**config.mk**
```make
export PLATFORM = ihp-sg13g2
export DESIGN_NAME = verinject_outcome_classifier_flat
export DESIGN_NICKNAME = d
export VERILOG_FILES = /design/src/rtl/verinject_outcome_classifier_if.sv /design/src/rtl/verinject_outcome_classifier.sv /design/src/flat_wrapper.sv
export SDC_FILE = /design/constraint.sdc
export NUM_CORES = 1
export LEC_CHECK = 0
export BUFFER_PORTS_ARGS = -buffer_cell sg13g2_buf_2
export CAP_MARGIN = 20
export CORE_MARGIN = 20
export CORE_UTILIZATION = 48
export CTS_BUF_LIST = sg13g2_buf_4
export CTS_CLUSTER_DIAMETER = 50
export CTS_CLUSTER_SIZE = 5
export DETAILED_ROUTE_END_ITERATION = 7
export GPL_TIMING_DRIVEN = 0
export PLACE_DENSITY = 0.89
export SYNTH_ARGS = -nofsm -noshare
export SYNTH_HDL_FRONTEND = slang
export SYNTH_SLANG_ARGS = --single-unit
```
**constraint.sdc**
```tcl
create_clock -name clock -period 1.5 [get_ports clock]
set_input_delay 0.15 -clock clock [delete_from_list [all_inputs] [get_ports clock]]
set_output_delay 0.15 -clock clock [all_outputs]
set_load 0.01 [all_outputs]
```
**src/rtl/verinject_outcome_classifier_if.sv**
```systemverilog
`default_nettype none
// ============================================================================
//  Module      : verinject_outcome_classifier_if
//  Description : Bundle between the fault-campaign driver (injector state,
//                cycle count, golden/injected outputs) and the outcome
//                classifier's per-injection report.
//  Revision    : 1.0 - initial release
// ============================================================================
interface verinject_outcome_classifier_if #(
  parameter int DATA_WIDTH  = 40,
  parameter int CYCLE_WIDTH = 48,
  parameter int COUNT_WIDTH = 16
);
  // Injector / design-under-fault side
  logic [31:0]             verinject__injector_state;
  logic [CYCLE_WIDTH-1:0]  cycle_number;
  logic [DATA_WIDTH-1:0]   real_data;
  logic [DATA_WIDTH-1:0]   inj_data;

  // Classification report
  logic                    busy;
  logic                    outcome_valid;
  logic [1:0]              outcome;
  logic [31:0]             inject_bit;
  logic [CYCLE_WIDTH-1:0]  inject_cycle;
  logic [CYCLE_WIDTH-1:0]  first_mismatch_cycle;
  logic [COUNT_WIDTH-1:0]  mismatch_count;
  logic                    overrun;

  // Campaign driver: produces injections and data, consumes reports
  modport master (
    output verinject__injector_state, cycle_number, real_data, inj_data,
    input  busy, outcome_valid, outcome, inject_bit, inject_cycle,
           first_mismatch_cycle, mismatch_count, overrun
  );

  // Classifier: consumes injections and data, produces reports
  modport slave (
    input  verinject__injector_state, cycle_number, real_data, inj_data,
    output busy, outcome_valid, outcome, inject_bit, inject_cycle,
           first_mismatch_cycle, mismatch_count, overrun
  );
endinterface
`default_nettype wire

```
**src/rtl/verinject_outcome_classifier.sv**
```systemverilog
`default_nettype none
// ============================================================================
//  Module      : verinject_outcome_classifier
//  Description : Watches injector events, compares golden vs injected outputs
//                over a fixed window and classifies each fault as MASKED,
//                SDC or TRANSIENT, emitting one report per accepted injection.
//  Revision    : 1.0 - initial release
// ============================================================================
module verinject_outcome_classifier #(
  parameter int DATA_WIDTH  = 40,
  parameter int WINDOW      = 64,   // 2..65535
  parameter int CYCLE_WIDTH = 48,
  parameter int COUNT_WIDTH = 16
) (
  input  wire logic                  clock,
  input  wire logic                  reset,
  verinject_outcome_classifier_if.slave io_if
);

  // Window counter only needs to hold WINDOW itself
  localparam int c_WIN_W = $clog2(WINDOW + 1);
  localparam logic [c_WIN_W-1:0]     c_WINDOW      = c_WIN_W'(WINDOW);
  localparam logic [c_WIN_W-1:0]     c_WIN_LAST    = c_WIN_W'(1);
  localparam logic [CYCLE_WIDTH-1:0] c_NO_MISMATCH = '1;
  localparam logic [COUNT_WIDTH-1:0] c_COUNT_MAX   = '1;

  localparam logic [1:0] c_MASKED    = 2'd0;
  localparam logic [1:0] c_SDC       = 2'd1;
  localparam logic [1:0] c_TRANSIENT = 2'd2;

  typedef enum logic [1:0] {
    S_IDLE    = 2'd0,
    S_OBSERVE = 2'd1,
    S_REPORT  = 2'd2
  } state_t;

  state_t                  r_state;
  logic [c_WIN_W-1:0]      r_win;
  logic                    r_busy;
  logic                    r_valid;
  logic [1:0]              r_outcome;
  logic [31:0]             r_inject_bit;
  logic [CYCLE_WIDTH-1:0]  r_inject_cycle;
  logic [CYCLE_WIDTH-1:0]  r_first_cycle;
  logic [COUNT_WIDTH-1:0]  r_count;
  logic                    r_overrun;

  logic                    w_inject;
  logic                    w_mism;
  logic [COUNT_WIDTH-1:0]  w_count_next;
  logic [1:0]              w_final_outcome;

  // Per-sample compare, saturating count and the classification that applies
  // if the current sample is the last one of the window. The final sample's
  // mismatch is used directly so the report is ready in the REPORT cycle.
  always_comb begin
    w_inject        = (io_if.verinject__injector_state != 32'd0);
    w_mism          = (io_if.real_data != io_if.inj_data);
    w_count_next    = r_count;
    w_final_outcome = c_MASKED;
    if (w_mism && (r_count != c_COUNT_MAX)) begin
      w_count_next = r_count + COUNT_WIDTH'(1);
    end
    if (w_count_next == '0) begin
      w_final_outcome = c_MASKED;
    end else if (w_mism) begin
      w_final_outcome = c_SDC;
    end else begin
      w_final_outcome = c_TRANSIENT;
    end
  end

  // Observation FSM with registered report outputs
  always_ff @(posedge clock) begin
    if (reset) begin
      r_state        <= S_IDLE;
      r_win          <= '0;
      r_busy         <= 1'b0;
      r_valid        <= 1'b0;
      r_outcome      <= c_MASKED;
      r_inject_bit   <= '0;
      r_inject_cycle <= '0;
      r_first_cycle  <= c_NO_MISMATCH;
      r_count        <= '0;
      r_overrun      <= 1'b0;
    end else begin
      r_valid <= 1'b0;
      case (r_state)
        S_IDLE: begin
          if (w_inject) begin
            r_inject_bit   <= io_if.verinject__injector_state - 32'd1;
            r_inject_cycle <= io_if.cycle_number;
            r_count        <= '0;
            r_first_cycle  <= c_NO_MISMATCH;
            r_win          <= c_WINDOW;
            r_busy         <= 1'b1;
            r_state        <= S_OBSERVE;
          end
        end
        S_OBSERVE: begin
          // A zero count means no earlier mismatch: the counter saturates
          // and never wraps back to zero.
          if (w_mism && (r_count == '0)) begin
            r_first_cycle <= io_if.cycle_number;
          end
          r_count <= w_count_next;
          r_win   <= r_win - c_WIN_LAST;
          if (w_inject) begin
            r_overrun <= 1'b1;
          end
          if (r_win == c_WIN_LAST) begin
            r_outcome <= w_final_outcome;
            r_valid   <= 1'b1;
            r_state   <= S_REPORT;
          end
        end
        S_REPORT: begin
          if (w_inject) begin
            r_overrun <= 1'b1;
          end
          r_busy  <= 1'b0;
          r_state <= S_IDLE;
        end
        default: begin
          r_busy  <= 1'b0;
          r_state <= S_IDLE;
        end
      endcase
    end
  end

  assign io_if.busy                 = r_busy;
  assign io_if.outcome_valid        = r_valid;
  assign io_if.outcome              = r_outcome;
  assign io_if.inject_bit           = r_inject_bit;
  assign io_if.inject_cycle         = r_inject_cycle;
  assign io_if.first_mismatch_cycle = r_first_cycle;
  assign io_if.mismatch_count       = r_count;
  assign io_if.overrun              = r_overrun;

endmodule
`default_nettype wire
```
**src/flat_wrapper.sv**
```systemverilog
// flat-port wrapper written by rule: the top's interface ports become plain ports
module verinject_outcome_classifier_flat 
#(
  parameter int DATA_WIDTH  = 40,
  parameter int WINDOW      = 64,              
  parameter int CYCLE_WIDTH = 48,
  parameter int COUNT_WIDTH = 16
)
  (clock, reset, io_if_verinject__injector_state, io_if_cycle_number, io_if_real_data, io_if_inj_data, io_if_busy, io_if_outcome_valid, io_if_outcome, io_if_inject_bit, io_if_inject_cycle, io_if_first_mismatch_cycle, io_if_mismatch_count, io_if_overrun);
  verinject_outcome_classifier_if #(.DATA_WIDTH(DATA_WIDTH), .CYCLE_WIDTH(CYCLE_WIDTH), .COUNT_WIDTH(COUNT_WIDTH)) io_if_i ();
  input  wire logic clock;
  input  wire logic reset;
  input wire logic [$bits(io_if_i.verinject__injector_state)-1:0] io_if_verinject__injector_state;
  input wire logic [$bits(io_if_i.cycle_number)-1:0] io_if_cycle_number;
  input wire logic [$bits(io_if_i.real_data)-1:0] io_if_real_data;
  input wire logic [$bits(io_if_i.inj_data)-1:0] io_if_inj_data;
  output wire logic [$bits(io_if_i.busy)-1:0] io_if_busy;
  output wire logic [$bits(io_if_i.outcome_valid)-1:0] io_if_outcome_valid;
  output wire logic [$bits(io_if_i.outcome)-1:0] io_if_outcome;
  output wire logic [$bits(io_if_i.inject_bit)-1:0] io_if_inject_bit;
  output wire logic [$bits(io_if_i.inject_cycle)-1:0] io_if_inject_cycle;
  output wire logic [$bits(io_if_i.first_mismatch_cycle)-1:0] io_if_first_mismatch_cycle;
  output wire logic [$bits(io_if_i.mismatch_count)-1:0] io_if_mismatch_count;
  output wire logic [$bits(io_if_i.overrun)-1:0] io_if_overrun;
  assign io_if_i.verinject__injector_state = io_if_verinject__injector_state;
  assign io_if_i.cycle_number = io_if_cycle_number;
  assign io_if_i.real_data = io_if_real_data;
  assign io_if_i.inj_data = io_if_inj_data;
  assign io_if_busy = io_if_i.busy;
  assign io_if_outcome_valid = io_if_i.outcome_valid;
  assign io_if_outcome = io_if_i.outcome;
  assign io_if_inject_bit = io_if_i.inject_bit;
  assign io_if_inject_cycle = io_if_i.inject_cycle;
  assign io_if_first_mismatch_cycle = io_if_i.first_mismatch_cycle;
  assign io_if_mismatch_count = io_if_i.mismatch_count;
  assign io_if_overrun = io_if_i.overrun;
  verinject_outcome_classifier #(.DATA_WIDTH(DATA_WIDTH), .WINDOW(WINDOW), .CYCLE_WIDTH(CYCLE_WIDTH), .COUNT_WIDTH(COUNT_WIDTH)) u_core (.clock(clock), .reset(reset), .io_if(io_if_i));
endmodule
```
# Word-level counts from Yosys, hierarchy flattened

Index checks and enable logic that the tools add are counted.

Bits in registers: 158
Bits in latches: 0
Bits in writable memories: 0
Memory bits (read-only): 0
Word-level logic and storage cells: 54
Memories kept: 0

Add/subtract/negate cells: 3
Multiply operators: 0
Div/mod/pow operators: 0
$lt $le $gt $ge: 0
Eq/ne operators: 8
Shift operators: 0
Mux-type cells: 16
Bitwise operators: 1
Reductions and logical operators: 16

Operators by type and width:

| kind                  | number |
|---|---|
| $mux 48               | 2 |
| $pmux 48 s2           | 1 |
| $ne 40x40->1          | 1 |
| $logic_not 16->1      | 2 |
| $mux 16               | 2 |
| $pmux 16 s2           | 1 |
| $reduce_bool 32->1    | 1 |
| $sub 32x1->32 const B | 1 |
| $add 16x1->16 const B | 1 |
| $ne 16x16->1 const B  | 1 |
| $pmux 7 s2            | 1 |
| $reduce_and 2->1      | 6 |
| $mux 2                | 4 |
| $eq 7x1->1 const B    | 1 |
| $mux 7                | 1 |
| $sub 7x1->7 const B   | 1 |
| $ne 2x1->1 const B    | 3 |
| $pmux 2 s2            | 1 |
| $reduce_or 2->1       | 2 |
| $reduce_and 3->1      | 1 |
| $eq 2x1->1 const B    | 1 |
| $eq 2x2->1 const B    | 1 |
| $logic_and 1x1->1     | 2 |
| $logic_not 2->1       | 1 |
| other kinds (4)       | 5 |

# Longest topological paths before layout

Gate-level depths: netlist of run 1.

Word-level depth: 5
Mapped depth: 12

# Worst setup path after synthesis of run 1

Ideal clock, no wire load.

Path kind: input port to flip-flop
Start point: input io_if_real_data[27]
End point: register u_core.r_first_cycle[38], in the netlist u_core.io_if.first_mismatch_cycle[38]
Setup time: 127 ps
Arrival: 1,252 ps
Path slack: 121 ps
Stages on the path: 11
Cell sequence: xnor2_1 -> nand4_1 -> nor4_1 -> and4_1 -> buf_4 -> or4_1 -> buf_2 -> buf_8 -> buf_8 -> nor4_1 -> o21ai_1

Cells in the longest elaborated chain, start to end: 4

RTL lines:

| item                              | RTL line                            | source |
|---|---|---|
| from (decl)                       | flat_wrapper.sv:15                  | `input wire logic [$bits(io_if_i.real_data)-1:0] io_if_real_data;` |
| $ne 40x40->1                      | verinject_outcome_classifier.sv:58  | `w_mism = (io_if.real_data != io_if.inj_data);` |
| $logic_and 1x1->1                 | verinject_outcome_classifier.sv:103 | `if (w_mism && (r_count == '0)) begin` |
| $ne 2x1->1 (no source line)       | --                                  |  |
| $reduce_and 3->1 (no source line) | --                                  |  |
| to (signal assigned)              | verinject_outcome_classifier.sv:83  | `r_first_cycle <= c_NO_MISMATCH;` |
| to (signal assigned)              | verinject_outcome_classifier.sv:94  | `r_first_cycle <= c_NO_MISMATCH;` |
| to (signal assigned)              | verinject_outcome_classifier.sv:104 | `r_first_cycle <= io_if.cycle_number;` |
| to (decl)                         | verinject_outcome_classifier.sv:44  | `logic [CYCLE_WIDTH-1:0] r_first_cycle;` |

Every way passes these cells.
A chain may end at the register's enable or synchronous reset.

# Final worst setup path of run 1

Start point: register u_core.r_count[7], in the netlist u_core.io_if.mismatch_count[7]
End point: register u_core.r_first_cycle[28], in the netlist u_core.io_if.first_mismatch_cycle[28]

Cells in the longest elaborated chain, start to end: 4

RTL lines:

| item                              | RTL line                            | source |
|---|---|---|
| from (decl)                       | verinject_outcome_classifier.sv:45  | `logic [COUNT_WIDTH-1:0] r_count;` |
| from (signal assigned)            | verinject_outcome_classifier.sv:106 | `r_count <= w_count_next;` |
| $logic_not 16->1                  | verinject_outcome_classifier.sv:103 |  |
| $logic_and 1x1->1                 | verinject_outcome_classifier.sv:103 |  |
| $ne 2x1->1 (no source line)       | --                                  |  |
| $reduce_and 3->1 (no source line) | --                                  |  |

Every way passes these cells.

==> metrics.md, run 1 <==
| Metric | Value |
|---|---|
| Metal2 Use GR | `35.1%` |
| Clk slew on worst S/H paths | `40 ps` |
| Area Overhead vs Synth | `54.0%` |
| Peak Freq | `602 MHz` |
| Setup violators final | `57` |
| Chip height | `220 um` |
| Finished Layout Cells | `1643` |
| Fillers | `1224` |
| Count of maximum capacitance violations | `0` |
| Seq. cell area | `0.00776 mm^2` |
| First-pass GRT wire length | `76100 um` |
| Combinational share of power | `18.5%` |
| Hold Path Class | `in2reg` |
| Fin. max-slew vios | `0` |
| Initial antenna violation count | `0` |
| Clock skew | `26.8 ps` |
| P_sw | `2.24 mW` |
| Post-Place Worst Slack | `-842 ps` |
| Status | `complete, but fails checks` |
| Routed Antenna Nets | `0` |
| Violated checks | `max-fanout violations, negative setup slack` |
| Pre-antenna DRT Iters | `4` |
| N_taps | `0` |
| YS warnings | `1` |
| Syn Area/Cell | `16.3 um^2` |
| GP Congestion | `0.696` |
| Final min period | `1660 ps` |
| Synthesized instance count | `949` |
| Worst Max-Slew Pin Slew | `294 ps` |
| Top cells by area, synth | `dfrbpq_1 (50%), nand2_1 (5.7%), nor3_1 (5.6%)` |
| Sequential share of power | `58.0%` |
| FP Rows | `46` |
| CP Max Fanout | `5` |
| Metal3 usage | `21.9%` |
| Critical Path Source Type | `register` |
| WHS | `16.3 ps` |
| Switch share | `22.0%` |
| Gr usage total | `14.2%` |
| I/O pin cnt | `311` |
| Core area | `0.0312 mm^2` |
| Commonest non-fill, non-tap cell in the layout | `buf_2` |
| Req. time, crit path | `1750 ps` |
| Synth cell types | `33` |
| Starting Density | `49.7%` |
| Clk sinks | `158` |
| Initial drt markers | `820` |
| DPL Wire Length | `38400 um` |
| Critical path endpoint category | `register` |
| Setup TNS | `-3870 ps` |
| Ant. Diodes | `0` |
| Drt wl/cell | `35.4 um` |
| Max-fanout violation count | `1` |
| I/O Buffers | `309` |
| Fin worst setup slack | `-161 ps` |
| Nets | `1805` |
| Register area share after synthesis | `49.9%` |
| Worst skew pair latency | `410 ps` |
| Largest area contributor in the netlist | `dfrbpq_1` |
| Rel. slew slack | `88.3%` |
| Metal4 usage | `1.24%` |
| Vias in the first global route | `9697` |
| Crit path DAT | `1910 ps` |
| Top cell type's share of synthesized area | `49.9%` |
| DR DRC count | `0` |
| Peak supply drop | `6310 uV` |
| # placed instances | `1485` |
| Hold Violations, Final | `0` |
| Busiest grt layer | `Metal2` |
| Final wirelength | `58200 um` |
| Period utilization | `111%` |
| Max clock buf depth | `3` |
| Ratio of cells with drive above 1 in the final layout | `35.2%` |
| DR vias/cell | `6.31` |
| Power Internal | `7.94 mW` |
| TritonCTS clock tree | `done` |
| Die ar. | `0.0483 mm^2` |
| Pwr/cell area | `427 mW/mm^2` |
| Mapped cell area | `0.0155 mm^2` |
| FF+latch count, synth | `158` |
| H-tree levels | `5` |
| RSZ-0062 raised after global routing | `yes` |
| Die Width | `220 um` |
| Multi-input logic area | `0.00743 mm^2` |
| Clock Tree Root | `buf_4` |
| Routed via count | `10400` |
| Clock power share | `23.4%` |
| Pleak | `673 nW` |
| CTS Buf Count | `49` |
| Grt total ovfl | `0` |
| Most frequent cells in the layout | `buf_2 (335), tiehi (158), dfrbpq_1 (145)` |
| Largest net degree at the start of global routing | `17` |
| WS Path Type | `reg2reg` |
[critical path, stage by stage (launching register included)]
cell and delay, ps:
dfrbpq_2 190, buf_8 80, or2_1 110, or4_1 250, buf_1 100, nor4_2 140, buf_2 150, buf_8 90
buf_16 70, buf_16 70, buf_2 80, nor3_2 40, o21ai_1 140
[metrics by stage]
| step | instance area (um^2) | utilization, % | total power [mW] |
|---|---|---|---|
| after floorplan | 16600 | - | 6.57 |
| after global placement | 19400 | 62.3 | 7.08 |
| after detailed placement | 19900 | 63.9 | 7.19 |
| after CTS | 22900 | 73.4 | 9.74 |
| after global routing | 23900 | 76.5 | 10.5 |
| final | 23900 | 76.5 | 10.2 |
[power by group through the flow]
stage	clock [mW]	sequential [mW]	combinational [mW]
4_1_cts	2.27	5.89	1.58
3_5_place_dp	0	5.95	1.25
3_3_place_gp	0	5.94	1.15
2_1_floorplan	0	5.97	0.597
6_report	2.39	5.91	1.88
5_1_grt	2.55	5.92	1.99
[state kept, by name, indices dropped and copies added (netlist names)]
| signal | cells |
|---|---|
| u_core.io_if.outcome | 2 |
| u_core.io_if.inject_bit | 32 |
| u_core.io_if.busy | 1 |
| u_core.io_if.inject_cycle | 48 |
| u_core.r_win | 7 |
| u_core.r_state | 2 |
| u_core.io_if.outcome_valid | 1 |
| u_core.io_if.first_mismatch_cycle | 48 |
| u_core.io_if.overrun | 1 |
| u_core.io_if.mismatch_count | 16 |
[Yosys cell counts]
master / count
or3_1: 1
xnor2_1: 43
nor4_2: 4
and2_1: 9
nor3_2: 10
a21oi_1: 87
buf_2: 14
or4_1: 7
tiehi: 1
nand2b_1: 11
nand4_1: 19
a22oi_1: 4
inv_1: 20
xor2_1: 13
nor2_1: 54
and4_1: 5
buf_4: 17
nand3_1: 11
o21ai_1: 75
and3_1: 7
or2_1: 11
nor4_1: 58
buf_1: 45
nor3_1: 95
nand2_2: 1
a221oi_1: 6
nand3b_1: 5
nor2b_1: 14
a21o_1: 5
buf_8: 13
nand2_1: 122
mux2_1: 4
dfrbpq_1: 158
[repair_timing]
item                       CTS  global route
hold endpoints to repair    91             2
setup buffers               46            29
hold buffers                56             2
pin swaps                   24            52
resized for setup          139           109
setup endpoints to repair  137           113
[per-layer routing]
metal | vias up | routed length (um) | share of wire, %
Metal4 | 38 | 6400 | 11
Metal2 | 4837 | 27400 | 47
Metal1 | 4688 | - | -
Metal5 | - | 187 | 0.32
Metal3 | 798 | 24100 | 42
[final cells by class]
| class | instances | area share (%) |
|---|---|---|
| Sequential cell | 158 | 32.5 |
| Clock inverter | 2 | 0.0456 |
| Multi-Input combinational cell | 681 | 31.1 |
| Clock buffer | 49 | 2.98 |
| Tie cell | 158 | 4.80 |
| Timing Repair Buffer | 497 | 23.3 |
| Buffer | 78 | 4.76 |
| Inverter | 20 | 0.464 |
[logic make-up after synthesis]
| family | count (synthesis) | synth area share, % |
|---|---|---|
| simple gates | 444 | 26.4 |
| compound gates | 177 | 10.7 |
| flops | 158 | 49.9 |
| buf+inv | 109 | 7.20 |
| xor+xnor | 56 | 5.24 |
| mux | 4 | 0.468 |
| other cells | 1 | 0.0468 |
[path summary, 6_finish.rpt]
check,from,endpoint,slack [ps],cells after the start
setup / recovery,u_core.io_if.mismatch_count[7]$_SDFFE_PP0P_,u_core.io_if.first_mismatch_cycle[28]$_SDFFE_PP1P_,-160,12
hold / removal,io_if_verinject__injector_state[21],u_core.io_if.inject_bit[21]$_SDFFE_PP0P_,20,4
setup reg to reg,u_core.io_if.mismatch_count[7]$_SDFFE_PP0P_,u_core.io_if.first_mismatch_cycle[28]$_SDFFE_PP1P_,-160,12
hold reg to reg,u_core.io_if.inject_bit[14]$_SDFFE_PP0P_,u_core.io_if.inject_bit[14]$_SDFFE_PP0P_,300,2
(Power assumes the default switching activity.)
==> run 2, diff against run 1 <==
--- a/config.mk
+++ b/config.mk
@@ -8,13 +8,13 @@
 export BUFFER_PORTS_ARGS = -buffer_cell sg13g2_buf_2
 export CAP_MARGIN = 20
 export CORE_MARGIN = 20
-export CORE_UTILIZATION = 48
+export CORE_UTILIZATION = 50
 export CTS_BUF_LIST = sg13g2_buf_4
 export CTS_CLUSTER_DIAMETER = 50
 export CTS_CLUSTER_SIZE = 5
 export DETAILED_ROUTE_END_ITERATION = 7
 export GPL_TIMING_DRIVEN = 0
-export PLACE_DENSITY = 0.89
+export PLACE_DENSITY = 0.88
 export SYNTH_ARGS = -nofsm -noshare
 export SYNTH_HDL_FRONTEND = slang
 export SYNTH_SLANG_ARGS = --single-unit
==> constraint.sdc (replaced) <==
create_clock -name clock -period 1.6 [get_ports clock]
set_input_delay 0.16 -clock clock [delete_from_list [all_inputs] [get_ports clock]]
set_output_delay 0.16 -clock clock [all_outputs]
set_load 0.01 [all_outputs]
==> run 2 against run 1 <==
Net effect:
- the run still ends with max-fanout violations, negative setup slack unresolved
- routed wire length is 11% lower
- critical path depth is 1 higher
- sequential share of layout area is 1.9 points higher
- non-clock buffer count is 30 lower
- cell count is 1.8% lower
- count of clock-buffer cells in the layout stayed put
- hold slack better by 9.3 ps
- sequential power is 6.4% lower
- clock power is 8% lower
==> metrics.md, run 2 (same netlist as run 1, synthesis figures left out) <==
| Metric | Value |
|---|---|
| Status | `complete, but fails checks (unchanged)` |
| Violated checks | `max-fanout violations, negative setup slack (unchanged)` |
| Largest net degree at the start of global routing | `17 (unchanged)` |
| FP Rows | `45 (was 46)` |
| Period utilization | `100%` |
| I/O Buffers | `309 (unchanged)` |
| N_taps | `0 (unchanged)` |
| Switch share | `21.1% (was 22.0%)` |
| Routed via count | `9951 (was 10400)` |
| P_sw | `1.94 mW (was 2.24 mW)` |
| RSZ-0062 raised after global routing | `yes (unchanged)` |
| Clk slew on worst S/H paths | `50 ps (was 40 ps)` |
| Max clock buf depth | `3 (unchanged)` |
| Req. time, crit path | `1860 ps (was 1750 ps)` |
| # placed instances | `1485 (unchanged)` |
| Worst skew pair latency | `400 ps (was 410 ps)` |
| Setup violators final | `1 (was 57)` |
| Busiest grt layer | `Metal2 (unchanged)` |
| Critical path endpoint category | `register (unchanged)` |
| WHS | `25.7 ps (was 16.3 ps)` |
| Rel. slew slack | `89.5% (was 88.3%)` |
| Clock Tree Root | `buf_4 (unchanged)` |
| Peak Freq | `623 MHz` |
| Area Overhead vs Synth | `45.6% (was 54.0%)` |
| I/O pin cnt | `311 (unchanged)` |
| Worst setup endpoint | `u_core.io_if.first_mismatch_cycle[24]$_SDFFE_PP1P_ (was u_core.io_if.first_mismatch_cycle[28]$_SDFFE_PP1P_)` |
| Vias in the first global route | `9482 (was 9697)` |
| Ratio of cells with drive above 1 in the final layout | `31.5% (was 35.2%)` |
| DPL Wire Length | `38200 um (was 38400 um)` |
| Initial drt markers | `691 (was 820)` |
| Clock power share | `24.0% (was 23.4%)` |
| Die ar. | `0.0467 mm^2 (was 0.0483 mm^2)` |
| Ant. Diodes | `0 (unchanged)` |
| Metal4 usage | `1.41% (was 1.24%)` |
| Peak supply drop | `15100 uV (was 6310 uV)` |
| Starting Density | `51.9% (was 49.7%)` |
| First-pass GRT wire length | `75500 um (was 76100 um)` |
| Combinational share of power | `15.8% (was 18.5%)` |
| Metal2 Use GR | `35.9% (was 35.1%)` |
| Flop2flop setup slack | `10 ps (was -160 ps)` |
| WS Path Type | `in2reg (was reg2reg)` |
| Gr usage total | `14.2% (about the same)` |
| Hold Path Class | `in2reg (unchanged)` |
| Final min period | `1610 ps` |
| FF-to-FF Start | `u_core.io_if.mismatch_count[7]$_SDFFE_PP0P_ (unchanged)` |
| Chip height | `216 um (was 220 um)` |
| Critical Path Source Type | `input pin (was register)` |
| TritonCTS clock tree | `done (unchanged)` |
| GP Congestion | `0.707 (was 0.696)` |
| Power Internal | `7.25 mW (was 7.94 mW)` |
| CTS Buf Count | `49 (unchanged)` |
| Hold Violations, Final | `0 (unchanged)` |
| Fin. max-slew vios | `0 (unchanged)` |
| CP Max Fanout | `8 (was 5)` |
| Initial antenna violation count | `0 (unchanged)` |
| DR DRC count | `0 (unchanged)` |
| Pwr/cell area | `407 mW/mm^2 (was 427 mW/mm^2)` |
| Commonest non-fill, non-tap cell in the layout | `buf_2 (unchanged)` |
| DR vias/cell | `6.17 (was 6.31)` |
| Nets | `1775 (was 1805)` |
| Finished Layout Cells | `1613 (was 1643)` |
| Final wirelength | `51900 um (was 58200 um)` |
| Setup TNS | `-5.26 ps (was -3870 ps)` |
| Fin worst setup slack | `-5.26 ps (was -161 ps)` |
| Clock skew | `16.5 ps (was 26.8 ps)` |
| DP Area | `0.0199 mm^2 (unchanged)` |
| R2r endpoint | `u_core.io_if.first_mismatch_cycle[14]$_SDFFE_PP1P_ (was u_core.io_if.first_mismatch_cycle[28]$_SDFFE_PP1P_)` |
| Count of maximum capacitance violations | `0 (unchanged)` |
| Core area | `0.0299 mm^2 (was 0.0312 mm^2)` |
| Pleak | `634 nW (was 673 nW)` |
| Routed Antenna Nets | `0 (unchanged)` |
| Design area | `0.0226 mm^2 (was 0.0239 mm^2)` |
| Max-fanout violation count | `1 (unchanged)` |
| CP startpoint | `io_if_verinject__injector_state[17] (was u_core.io_if.mismatch_count[7]$_SDFFE_PP0P_)` |
| Sequential share of power | `60.2% (was 58.0%)` |
| Worst reg2reg path depth | `9 (was 12)` |
| Die Width | `216 um (was 220 um)` |
| Metal3 usage | `21.4% (was 21.9%)` |
| Worst Max-Slew Pin Slew | `264 ps (was 294 ps)` |
| Clk sinks | `158 (unchanged)` |
| Crit path DAT | `1860 ps (was 1910 ps)` |
| H-tree levels | `5 (unchanged)` |
| Grt total ovfl | `0 (unchanged)` |
| Most frequent cells in the layout | `buf_2 (334), tiehi (158), dfrbpq_1 (145) (was buf_2 (335), tiehi (158), dfrbpq_1 (145))` |
| Pre-antenna DRT Iters | `5 (was 4)` |
| Drt wl/cell | `32.2 um (was 35.4 um)` |
## run 2: cell types whose count changed in the layout (fill, tap and decap cells not counted), moves of 2 or more
cell / delta
nor3_1: +19
nor3_2: -19
nor4_1: +19
nor4_2: -19
buf_16: -16
buf_1: -14
nand2_1: +9
nand2_2: -9
buf_8: -8
buf_4: +7
a21oi_1: +4
a21oi_2: -4
dlygate4sd3_1: +2
## run 2: final cells by class
cell class	count	area (um^2)
clock buffer	49	711
buffer	80	1060
timing repair buffer	465	4740
clock inverter	2	10.9
sequential	158	7760
fill	1251	7320
multi-input combinational	681	7030
tie	158	1150
inverter	20	112
## run 2: power by group through the flow
stage                     sequential (mW)  clock [mW]  combinational, mW
final                                5.53        2.20               1.45
after global routing                 5.54        2.37               1.56
after CTS                            5.52        2.16               1.38
after detailed placement             5.58           0               1.17
after global placement               5.57           0               1.07
after floorplan                      5.60           0              0.560
## run 2: routing by layer
| layer | routed length (um) | up-vias |
|---|---|---|
| Metal1 | - | 4618 |
| Metal2 | 25300 | 4616 |
| Metal3 | 21900 | 702 |
| Metal4 | 4580 | 15 |
| Metal5 | 64 | - |
## run 2: worst min path at each step
stage               slack [ps]                                startpoint  cells after the start                                         to
finish                      30       io_if_verinject__injector_state[12]                      3   u_core.io_if.inject_bit[12]$_SDFFE_PP0P_
global placement           280  u_core.io_if.inject_bit[14]$_SDFFE_PP0P_                      2   u_core.io_if.inject_bit[14]$_SDFFE_PP0P_
global route                 5       io_if_verinject__injector_state[12]                      3   u_core.io_if.inject_bit[12]$_SDFFE_PP0P_
CTS                          3       io_if_verinject__injector_state[10]                      4   u_core.io_if.inject_bit[11]$_SDFFE_PP0P_
detailed placement         290         u_core.io_if.overrun$_SDFFE_PP0P_                      2          u_core.io_if.overrun$_SDFFE_PP0P_
floorplan                  270                     io_if_cycle_number[0]                      2  u_core.io_if.inject_cycle[0]$_SDFFE_PP0P_
## run 2: per-stage QoR
stage	power, mW	worst slack (ps)	util [%]
global route	9.47	-58.1	75.5
CTS	9.06	-53.4	74.7
floorplan	6.16	211	-
detailed placement	6.75	-764	66.8
finish	9.19	-5.26	75.5
global placement	6.64	-92.5	65.1
## run 2: critical path, cell delays in order
cell and delay, ps:
buf_2 80, nor4_2 180, nand3b_1 130, buf_4 130, or4_1 210, nor2_1 120
nor2b_2 50, buf_4 90, buf_8 90, buf_4 80, buf_1 150, nor3_1 230
o21ai_1 160
## run 2: what timing repair did
action / CTS / global route
endpoints found under the setup margin: 122 / 110
pin swaps: 15 / 16
setup buffers: 18 / 12
hold endpoints to repair: 82 / 3
gates resized for setup: 95 / 35
hold buffers: 57 / 3
==> run 3, diff against run 2 <==
--- a/config.mk
+++ b/config.mk
@@ -9,7 +9,6 @@
 export CAP_MARGIN = 20
 export CORE_MARGIN = 20
 export CORE_UTILIZATION = 50
-export CTS_BUF_LIST = sg13g2_buf_4
 export CTS_CLUSTER_DIAMETER = 50
 export CTS_CLUSTER_SIZE = 5
 export DETAILED_ROUTE_END_ITERATION = 7
==> run 3 against run 2 <==
Net effect:
- the run still ends with max-fanout violations, negative setup slack unresolved
- critical path depth shrank 4
- sequential power is essentially flat
- clock skew shrank 1.7 ps
- setup slack lost 10 ps
- final area grew 3.6%
- utilization grew 2.7 points
- routed wire length grew 8.2%
- non-clock buffer count grew 3
- cell count grew 0.19%
- global-route usage grew 0.38 points
- power grew 25%
- combinational power grew 3%
==> metrics.md, run 3 (same netlist as run 1, synthesis figures left out) <==
| Metric | Value |
|---|---|
| Pwr/cell area | `492 mW/mm^2 (was 407 mW/mm^2)` |
| Worst path cell trace | `buf_8 -> or2_1 -> or4_1 -> or4_1 -> buf_8 -> buf_2 -> buf_2 -> nor4_1 -> o21ai_1 (was buf_2 -> nor4_2 -> nand3b_1 -> buf_4 -> or4_1 -> nor2_1 -> nor2b_2 -> buf_4 -> buf_8 -> buf_4 -> buf_1 -> nor3_1 -> o21ai_1)` |
| Clock Tree Root | `buf_8 (was buf_4)` |
| Ant. Diodes | `0 (unchanged)` |
| Design Power | `11.5 mW (was 9.19 mW)` |
| Pleak | `615 nW (was 634 nW)` |
| Peak supply drop | `10900 uV (was 15100 uV)` |
| Final wirelength | `56100 um (was 51900 um)` |
| Nets | `1778 (was 1775)` |
| CTS Buf Count | `49 (unchanged)` |
| Starting Density | `51.9% (unchanged)` |
| Initial drt markers | `819 (was 691)` |
| I/O pin cnt | `311 (unchanged)` |
| Setup violators final | `1 (unchanged)` |
| Fin worst setup slack | `-15.5 ps (was -5.26 ps)` |
| Flop2flop setup slack | `-20 ps (was 10 ps)` |
| Max clock buf depth | `3 (unchanged)` |
| Req. time, crit path | `1840 ps (was 1860 ps)` |
| Critical Path Source Type | `register (was input pin)` |
| Worst skew pair latency | `380 ps (was 400 ps)` |
| Initial antenna violation count | `0 (unchanged)` |
| N_taps | `0 (unchanged)` |
| Setup TNS | `-15.5 ps (was -5.26 ps)` |
| Commonest non-fill, non-tap cell in the layout | `buf_2 (unchanged)` |
| FP Rows | `45 (unchanged)` |
| TritonCTS clock tree | `done (unchanged)` |
| DR DRC count | `0 (unchanged)` |
| Violated checks | `max-fanout violations, negative setup slack (unchanged)` |
| Crit path DAT | `1860 ps (about the same)` |
| Hold Violations, Final | `0 (unchanged)` |
| Most frequent cells in the layout | `buf_2 (335), tiehi (158), dfrbpq_1 (144) (was buf_2 (334), tiehi (158), dfrbpq_1 (145))` |
| Worst setup endpoint | `u_core.io_if.first_mismatch_cycle[10]$_SDFFE_PP1P_ (was u_core.io_if.first_mismatch_cycle[24]$_SDFFE_PP1P_)` |
| First-pass GRT wire length | `77100 um (was 75500 um)` |
| Die ar. | `0.0467 mm^2 (unchanged)` |
| Chip height | `216 um (unchanged)` |
| Core area | `0.0299 mm^2 (unchanged)` |
| Design area | `0.0234 mm^2 (was 0.0226 mm^2)` |
| Final Util | `78.3% (was 75.5%)` |
| Rel. slew slack | `89.0% (was 89.5%)` |
| Metal4 WL | `5490 um (was 4580 um)` |
| Grt total ovfl | `0 (unchanged)` |
| Drt wl/cell | `34.7 um (was 32.2 um)` |
| Worst reg2reg path depth | `9 (unchanged)` |
| DP Area | `0.0199 mm^2 (unchanged)` |
| Status | `complete, but fails checks (unchanged)` |
| Area Overhead vs Synth | `50.9% (was 45.6%)` |
| CP Max Fanout | `8 (unchanged)` |
| H-tree levels | `5 (unchanged)` |
| Period utilization | `101% (was 100%)` |
| Post-Place Worst Slack | `-764 ps (unchanged)` |
| Fillers | `1160 (was 1251)` |
| DR vias/cell | `6.37 (was 6.17)` |
| Count of maximum capacitance violations | `0 (unchanged)` |
| R2r endpoint | `u_core.io_if.first_mismatch_cycle[10]$_SDFFE_PP1P_ (was u_core.io_if.first_mismatch_cycle[14]$_SDFFE_PP1P_)` |
| Final min period | `1620 ps (was 1610 ps)` |
| Worst Max-Slew Pin Slew | `276 ps (was 264 ps)` |
| CP max stage delay | `230 ps (about the same)` |
| Hold Path Class | `in2reg (unchanged)` |
| Top Metal Used | `Metal5 (unchanged)` |
| Multi-input logic area | `0.00706 mm^2 (was 0.00703 mm^2)` |
| Pre-antenna DRT Iters | `5 (unchanged)` |
| Routed via count | `10300 (was 9951)` |
| GP Congestion | `0.707 (unchanged)` |
| Seq. cell area | `0.00777 mm^2 (was 0.00776 mm^2)` |
| Peak Freq | `619 MHz (was 623 MHz)` |
| Clk sinks | `158 (unchanged)` |
| CP startpoint | `u_core.io_if.mismatch_count[7]$_SDFFE_PP0P_ (was io_if_verinject__injector_state[17])` |
| Fin. max-slew vios | `0 (unchanged)` |
| WS Path Type | `reg2reg (was in2reg)` |
| Clk slew on worst S/H paths | `30 ps (was 50 ps)` |
| Max-fanout violation count | `1 (unchanged)` |
| DPL Wire Length | `38200 um (unchanged)` |
| I/O Buffers | `309 (unchanged)` |
| Metal3 Routed Length | `23100 um (was 21900 um)` |
| Critical path endpoint category | `register (unchanged)` |
| FF-to-FF Start | `u_core.io_if.mismatch_count[7]$_SDFFE_PP0P_ (unchanged)` |
| Ratio of cells with drive above 1 in the final layout | `31.8% (was 31.5%)` |
| Wl on Metal2 | `27500 um (was 25300 um)` |
| CP max stage cell | `or4_1 (was nor3_1)` |
| Clock skew | `14.8 ps (was 16.5 ps)` |
| Routed Antenna Nets | `0 (unchanged)` |
| Vias in the first global route | `9596 (was 9482)` |
| Gr usage total | `14.6% (was 14.2%)` |
| Die Width | `216 um (unchanged)` |
| Largest net degree at the start of global routing | `17 (unchanged)` |
## run 3: what timing repair did
action / in CTS / in global routing
resized for setup: 90 / 52
endpoints found under the hold margin: 56 / 1
pin swaps: 14 / 23
setup endpoints to repair: 120 / 123
hold buffers: 50 / 1
setup buffers: 13 / 29
## run 3: final cells by class
class / count / area share, %
sequential: 158 / 33.2
multi-input combinational: 681 / 30.2
timing repair buffer: 469 / 20.1
clock buffer: 49 / 6.43
tie: 158 / 4.90
buffer: 79 / 4.64
inverter: 20 / 0.481
clock inverter: 2 / 0.0466
## run 3: worst max-delay path, delay by kind of cell, from the launching register on
family                 cells  cell delay [ps]
DFF                        1              190
buffers and inverters      4              430
and+or+nand+nor            4              750
AOI/OAI and AO/OA          1              130
## run 3: per-layer routing
metal / vias to the layer above / global-route usage [%]
Metal4: 21 / 1.24
Metal5: - / 0
Metal2: 4843 / 37.1
Metal3: 807 / 22.0
Metal1: 4625 / -
## run 3: how the worst min path moves through the flow
stage,from,endpoint,slack (ps),cells after the start
floorplan,io_if_cycle_number[0],u_core.io_if.inject_cycle[0]$_SDFFE_PP0P_,270,2
global placement,u_core.io_if.inject_bit[14]$_SDFFE_PP0P_,u_core.io_if.inject_bit[14]$_SDFFE_PP0P_,280,2
detailed placement,u_core.io_if.overrun$_SDFFE_PP0P_,u_core.io_if.overrun$_SDFFE_PP0P_,290,2
CTS,io_if_cycle_number[24],u_core.io_if.first_mismatch_cycle[24]$_SDFFE_PP1P_,0.02,3
global route,io_if_verinject__injector_state[16],u_core.io_if.inject_bit[16]$_SDFFE_PP0P_,20,3
finish,io_if_verinject__injector_state[0],u_core.io_if.inject_bit[0]$_SDFFE_PP0P_,20,4
## run 3: stage by stage
stage / hold slack, ps / instances
after floorplan: 266 / 1106
after global placement: 282 / 1415
after detailed placement: 288 / 1485
after CTS: 0.0236 / 1594
after global routing: 20.4 / 1616
final: 23.1 / 1616
## run 3: where the power goes
part           total [mW]  switching (mW)  internal (mW)
combinational        1.50           0.809          0.694
clock                4.45            1.48           2.97
sequential           5.56          0.0962           5.46
